### config.mk
export PLATFORM = ihp-sg13g2
export DESIGN_NAME = fuzz_stim_scheduler
export DESIGN_NICKNAME = d
export VERILOG_FILES = /design/src/rtl/fuzz_stim_scheduler_pkg.sv /design/src/rtl/fuzz_stim_scheduler_lcg32.sv /design/src/rtl/fuzz_stim_scheduler.sv
export SDC_FILE = /design/constraint.sdc
export NUM_CORES = 2
export LEC_CHECK = 0
export ABC_CLOCK_PERIOD_IN_PS = 6150
export BUFFER_PORTS_ARGS = -buffer_cell sg13g2_buf_2
export CAP_MARGIN = 5
export CELL_PAD_IN_SITES_DETAIL_PLACEMENT = 1
export CELL_PAD_IN_SITES_GLOBAL_PLACEMENT = 2
export CORE_ASPECT_RATIO = 0.75
export CORE_UTILIZATION = 38
export CTS_CLUSTER_SIZE = 7
export DETAILED_ROUTE_END_ITERATION = 6
export GPL_TIMING_DRIVEN = 0
export PLACE_DENSITY = 0.84
export SETUP_SLACK_MARGIN = 0.15
export SYNTH_ARGS = -nofsm -noshare
export SYNTH_HDL_FRONTEND = slang
export SYNTH_SLANG_ARGS = --single-unit
### constraint.sdc
create_clock -name clk -period 6.15 [get_ports clk]
set_clock_uncertainty 0.05 [all_clocks]
set_input_delay 0.615 -clock clk [delete_from_list [all_inputs] [get_ports clk]]
set_output_delay 0.615 -clock clk [all_outputs]
set_load 0.05 [all_outputs]
### src/rtl/fuzz_stim_scheduler_pkg.sv
`default_nettype none
// ============================================================================
// Module      : fuzz_pkg
// Description : Shared constants, state encoding and helpers for the fuzz
//               stimulus scheduler (LCG coefficients, MISR taps, FSM states).
// Revision    : 1.0 - initial release
// ============================================================================
package fuzz_pkg;

  localparam logic [31:0] LCG_MUL = 32'h41C6_4E6D;
  localparam logic [31:0] LCG_INC = 32'h0000_3039;

  localparam int MISR_TAP_31 = 31;
  localparam int MISR_TAP_21 = 21;
  localparam int MISR_TAP_1  = 1;
  localparam int MISR_TAP_0  = 0;

  typedef enum logic [2:0] {
    IDLE  = 3'd0,
    RST   = 3'd1,
    LOAD  = 3'd2,
    STEP  = 3'd3,
    GEN   = 3'd4,
    APPLY = 3'd5,
    DONE  = 3'd6
  } state_t;

  function automatic int nchunk(input int w);
    return (w + 31) / 32;
  endfunction

  function automatic logic [31:0] lcg_next(input logic [31:0] s);
    return s * LCG_MUL + LCG_INC;
  endfunction

endpackage
`default_nettype wire

### src/rtl/fuzz_stim_scheduler_lcg32.sv
`default_nettype none
// ============================================================================
// Module      : fuzz_lcg32
// Description : Registered 32-bit LCG. val always holds the next chunk to be
//               consumed, so a load presents the first successor of the seed.
// Revision    : 1.0 - initial release
// ============================================================================
module fuzz_lcg32
  import fuzz_pkg::*;
(
  input  logic        clk,
  input  logic        rst_n,
  input  logic        load,
  input  logic [31:0] seed,
  input  logic        adv,
  output logic [31:0] val
);

  logic [31:0] r_val;

  always_ff @(posedge clk or negedge rst_n) begin
    if (!rst_n) begin
      r_val <= 32'h0;
    end else if (load) begin
      r_val <= lcg_next(seed);
    end else if (adv) begin
      r_val <= lcg_next(r_val);
    end
  end

  assign val = r_val;

endmodule
`default_nettype wire

### src/rtl/fuzz_stim_scheduler.sv
`default_nettype none
// ============================================================================
// Module      : fuzz_stim_scheduler
// Description : Stimulus sequencer for a clock-enabled fuzz DUT: holds its
//               reset, applies LCG-built vectors, steps it, and folds its
//               outputs into a 32-bit MISR signature.
// Revision    : 1.0 - initial release
// ============================================================================
module fuzz_stim_scheduler
  import fuzz_pkg::*;
#(
  parameter int IN_W       = 258,
  parameter int OUT_W      = 330,
  parameter int RST_CYCLES = 2,
  parameter int CNT_W      = 32
) (
  input  logic             clk,
  input  logic             rst_n,
  input  logic             start,
  input  logic             abort,
  input  logic [31:0]      seed,
  input  logic [CNT_W-1:0] cycles,
  output logic             dut_rst_n,
  output logic [IN_W-1:0]  dut_in,
  output logic             dut_step,
  input  logic [OUT_W-1:0] dut_out,
  output logic             busy,
  output logic             done,
  output logic [CNT_W-1:0] cyc_count,
  output logic [31:0]      signature
);

  localparam int NCHUNK  = nchunk(IN_W);
  localparam int SH_W    = NCHUNK * 32;
  localparam int RST_LEN = (RST_CYCLES > NCHUNK) ? RST_CYCLES : NCHUNK;
  localparam int CW      = $clog2(RST_LEN + 1);
  localparam int NSLICE  = nchunk(OUT_W);
  localparam int FOLD_W  = NSLICE * 32;

  state_t           r_state;
  logic [CW-1:0]    r_chunk;
  logic [SH_W-1:0]  r_shadow;
  logic [CNT_W-1:0] r_cycles;
  logic [CNT_W-1:0] r_cyc_count;
  logic [31:0]      r_sig;
  logic [IN_W-1:0]  r_dut_in;
  logic             r_dut_rst_n;
  logic             r_step;
  logic             r_busy;
  logic             r_done;

  logic             w_start_ok;
  logic             w_adv;
  logic [31:0]      w_lcg_val;
  logic [SH_W-1:0]  w_shadow_nxt;
  logic [FOLD_W-1:0] w_out_pad;
  logic [31:0]      w_fold;
  logic [31:0]      w_misr_nxt;

  // A new run may begin from IDLE or DONE; abort always takes priority.
  assign w_start_ok = start && !abort && ((r_state == IDLE) || (r_state == DONE));
  assign w_adv      = ((r_state == RST) || (r_state == GEN)) && (r_chunk < CW'(NCHUNK));

  fuzz_lcg32 u_lcg (
    .clk   (clk),
    .rst_n (rst_n),
    .load  (w_start_ok),
    .seed  (seed),
    .adv   (w_adv && !abort),
    .val   (w_lcg_val)
  );

  // Shadow with the chunk being generated this cycle already merged in, so the
  // final generator cycle can hand a complete vector straight to dut_in.
  for (genvar k = 0; k < NCHUNK; k++) begin : g_chunk
    assign w_shadow_nxt[32*k +: 32] = (w_adv && (r_chunk == CW'(k))) ? w_lcg_val
                                                                      : r_shadow[32*k +: 32];
  end

  assign w_out_pad = FOLD_W'(dut_out);

  always_comb begin
    w_fold = 32'h0;
    for (int i = 0; i < NSLICE; i++) begin
      w_fold = w_fold ^ w_out_pad[32*i +: 32];
    end
  end

  assign w_misr_nxt = {r_sig[30:0], r_sig[MISR_TAP_31] ^ r_sig[MISR_TAP_21] ^
                                    r_sig[MISR_TAP_1]  ^ r_sig[MISR_TAP_0]} ^ w_fold;

  always_ff @(posedge clk or negedge rst_n) begin
    if (!rst_n) begin
      r_state     <= IDLE;
      r_chunk     <= '0;
      r_shadow    <= '0;
      r_cycles    <= '0;
      r_cyc_count <= '0;
      r_sig       <= 32'h0;
      r_dut_in    <= '0;
      r_dut_rst_n <= 1'b0;
      r_step      <= 1'b0;
      r_busy      <= 1'b0;
      r_done      <= 1'b0;
    end else if (abort) begin
      r_state     <= IDLE;
      r_chunk     <= '0;
      r_dut_rst_n <= 1'b0;
      r_step      <= 1'b0;
      r_busy      <= 1'b0;
      r_done      <= 1'b0;
    end else begin
      case (r_state)
        IDLE, DONE: begin
          if (w_start_ok) begin
            r_state     <= RST;
            r_chunk     <= '0;
            r_cycles    <= cycles;
            r_cyc_count <= '0;
            r_sig       <= 32'h0;
            r_dut_rst_n <= 1'b0;
            r_busy      <= 1'b1;
            r_done      <= 1'b0;
          end
        end
        RST: begin
          r_shadow <= w_shadow_nxt;
          if (r_chunk == CW'(RST_LEN - 1)) begin
            r_state     <= LOAD;
            r_chunk     <= '0;
            r_dut_in    <= w_shadow_nxt[IN_W-1:0];
            r_dut_rst_n <= 1'b1;
          end else begin
            r_chunk <= r_chunk + 1'b1;
          end
        end
        LOAD: begin
          r_state <= STEP;
          r_step  <= 1'b1;
        end
        STEP: begin
          r_step <= 1'b0;
          r_sig  <= w_misr_nxt;
          if (r_cyc_count == r_cycles) begin
            r_state <= DONE;
            r_busy  <= 1'b0;
            r_done  <= 1'b1;
          end else begin
            r_state <= GEN;
            r_chunk <= '0;
          end
        end
        GEN: begin
          r_shadow <= w_shadow_nxt;
          if (r_chunk == CW'(NCHUNK - 1)) begin
            r_state  <= APPLY;
            r_chunk  <= '0;
            r_dut_in <= w_shadow_nxt[IN_W-1:0];
          end else begin
            r_chunk <= r_chunk + 1'b1;
          end
        end
        APPLY: begin
          r_state     <= STEP;
          r_step      <= 1'b1;
          r_cyc_count <= r_cyc_count + 1'b1;
        end
        default: begin
          r_state <= IDLE;
        end
      endcase
    end
  end

  assign dut_rst_n = r_dut_rst_n;
  assign dut_in    = r_dut_in;
  assign dut_step  = r_step;
  assign busy      = r_busy;
  assign done      = r_done;
  assign cyc_count = r_cyc_count;
  assign signature = r_sig;

endmodule
`default_nettype wire

==> impl_results.md <==
* Critical Path RT at 6.34 ns
* Final worst slack at 0.339 ns
* Chip Height at 496 um
* Number of antenna violations at the first check in global routing at 4
* Synth Cell Area at 0.108 mm^2
* CTS max path bufs at 3
* Mapped Avg Cell Area at 13.2 um^2
* Critical Path AT at 6.00 ns
* # fillers at 20549
* Vias in the first global route at 66100
* Max-cap viol count at 0
* Placeable Area at 0.281 mm^2
* Metal2 wire length at 176 mm
* WL per Instance at 42.3 um
* Crit share post-route at 94.5%
* H-tree levels at 4
* First-pass GRT wire length at 568 mm
* DR vias at 64092
* CTS tree: built
* CTS Buf Count at 111
* Final ANT Viol Nets at 0
* Tapcells at 0
* Hold Violations, Final at 0
* Largest net degree at the start of global routing at 17
* CTS root buf: buf_16
* Total wire length after detailed routing at 409 mm
* Share of cells above drive strength 1 at 12.7%
* Congestion Overflow GR at 0
* Die Footprint at 0.323 mm^2
* Status: finished with violations
* Achievable frequency at 172 MHz
* Crit path kind: in2reg
* CTS sink count at 653
* Uppermost layer routed: Metal5
* Finish-stage setup viols at 0
* Metal3 WL at 211 mm
* Worst Max-Slew Pin Slew at 0.659 ns
* CP Capture Type: flop
* Row Count at 121
* Initial Util at 38.4%
* Cells after Synth at 8190
* Maximum fanout along the worst path at 8
* Sequential cell area fraction in the yosys report at 29.7%
* FF+latch area at 0.0320 mm^2
* Drt drc at 0
* Place WS at -0.981 ns
* Vias/cell at 6.62
* Initial drt markers at 4455
* First-pass detailed-route iteration total at 5
* Gr usage total at 15.7%
* Worst Hold Class: reg2reg
* Max stage delay cell, worst path: nor4_2
* Max-fanout violation count at 1
* Failing checks: fanout limit
* Synth-to-Final Area Change at 15.7%
* Final net count at 10076
* Worst skew pair latency at 0.39 ns
* Min cycle time layout at 5.81 ns
* Slew Viols, Final at 0
* Post-CTS Hold Buffers at 0
* Clk slew on worst S/H paths at 0.03 ns
* Dpl hpwl at 347 mm
* Mapped Nets at 8588
* Register bit total from synthesis at 653
* I/O pins at 724
* Port Buffers at 692
* RSZ-0062 raised after global routing: true
* Max transition margin at 73.7%
* Synth cell types at 43
* Die Span X at 650 um
* YS warnings at 1
* Area of the multi-input gates at 0.0657 mm^2
* Metal4 WL post-DR at 16.1 mm
* GP Congestion at 0.561
* Critical path's largest stage delay at 0.36 ns
* Startpoint types: primary input
[layout make-up]
cell class / count / share of cell area [%]
Antenna cell: 2 / 0.00872
Buffer: 1014 / 7.54
Clock buffer: 113 / 4.11
Clock inverter: 3 / 0.0160
Inverter: 154 / 0.677
Multi-Input combinational cell: 6369 / 52.7
Sequential cell: 653 / 25.6
Timing Repair Buffer: 1375 / 9.36
[what timing repair did]
| action | 4_1_cts | 5_1_grt |
|---|---|---|
| hold endpoints to repair | 0 | 0 |
| endpoints found under the setup margin | 8 | 5 |
| resized for setup | 26 | 99 |
| setup buffers | 21 | 56 |
| pin swaps | 15 | 59 |
[cell usage in the layout, fill, tap and decap left out, drive strengths merged]
cell type / netlist / layout
buf: 1014 / 2502
xnor2: 1045 / 1045
nor2: 929 / 929
a21oi: 913 / 913
o21ai: 782 / 782
nand2: 745 / 745
dfrbpq: 653 / 653
xor2: 255 / 255
nor2b: 233 / 233
and2: 183 / 183
nand3: 178 / 178
mux2: 172 / 172
nand2b: 165 / 165
inv: 154 / 157
a22oi: 149 / 149
a21o: 149 / 149
a221oi: 110 / 110
nor3: 105 / 105
or2: 62 / 62
nand4: 43 / 43
nand3b: 41 / 41
nor4: 30 / 30
and3: 28 / 28
or3: 23 / 23
and4: 17 / 17
or4: 8 / 8
mux4: 4 / 4
antennanp: 0 / 2
[sequential cells by signal, summed over array words and instances, names as in the netlist]
signal	flops
done	1
dut_rst_n	1
u_lcg.val	32
dut_step	1
signature	32
dut_in	258
r_chunk	4
r_shadow	256
r_cycles	32
r_state	3
cyc_count	32
busy	1
[cells by family after synthesis]
group / after synthesis / synth area share [%]
flops: 653 / 29.7
buf+inv: 1168 / 9.50
simple gates: 2790 / 21.3
compound gates: 2103 / 19.0
xor+xnor: 1300 / 17.5
mux: 176 / 3.03
[synthesized netlist by cell type (all sizes together)]
cell	n	area (um^2)
or3	23	294
a21oi	913	8320
nor3	105	974
a22oi	149	1620
mux2	172	3120
a221oi	110	1600
nand2	745	5430
and3	28	356
o21ai	782	7090
xnor2	1045	15200
or4	8	116
nand4	43	468
nand2b	165	1510
inv	154	844
buf	1014	9400
and2	183	1660
or2	62	564
mux4	4	152
nand3	178	1610
nor4	30	359
xor2	255	3700
and4	17	247
nor2	929	6750
dfrbpq	653	32000
nor2b	233	2130
a21o	149	1900
nand3b	41	521
[metal layers]
metal	vias to the layer above	GRT usage (%)
Metal3	2198	29.9
Metal2	31122	31.7
Metal4	216	0.522
Metal5	-	0.675
Metal1	30556	-
[stage by stage]
stage / instances / util [%] / hold slack (ns) / area, um^2 / TNS (ns)
floorplan: 8190 / - / 0.210 / 108000 / 0
global placement: 8882 / 40.6 / 0.219 / 114000 / -1831.38
detailed placement: 9488 / 42.2 / 0.224 / 119000 / -3.29
CTS: 9625 / 44.1 / 0.231 / 124000 / 0
global route: 9682 / 44.4 / 0.242 / 125000 / 0
finish: 9683 / 44.4 / 0.232 / 125000 / 0
[critical path: cells and delay by family]
kind	cells	cell delay [ns]
AO/OA/AOI/OAI	16	1.87
buffers and inverters	15	1.64
XOR/XNOR	5	0.82
AND/OR/NAND/NOR	4	0.66
multiplexers	2	0.41
[path summary, 6_finish.rpt]
check,start,to,slack [ns],cells past startpoint
max,seed[3],u_lcg.val[31],0.34,42
min,r_shadow[143],r_shadow[143],0.23,2
max reg2reg,u_lcg.val[5],u_lcg.val[31],0.42,37
min reg2reg,r_shadow[143],r_shadow[143],0.23,2
max in group asynchronous,rst_n,dut_in[86],3.92,7
min in group asynchronous,rst_n,signature[16],0.91,2
Power is not shown: default switching activity piles up to over one toggle a cycle in this logic, so the estimate is an artifact.
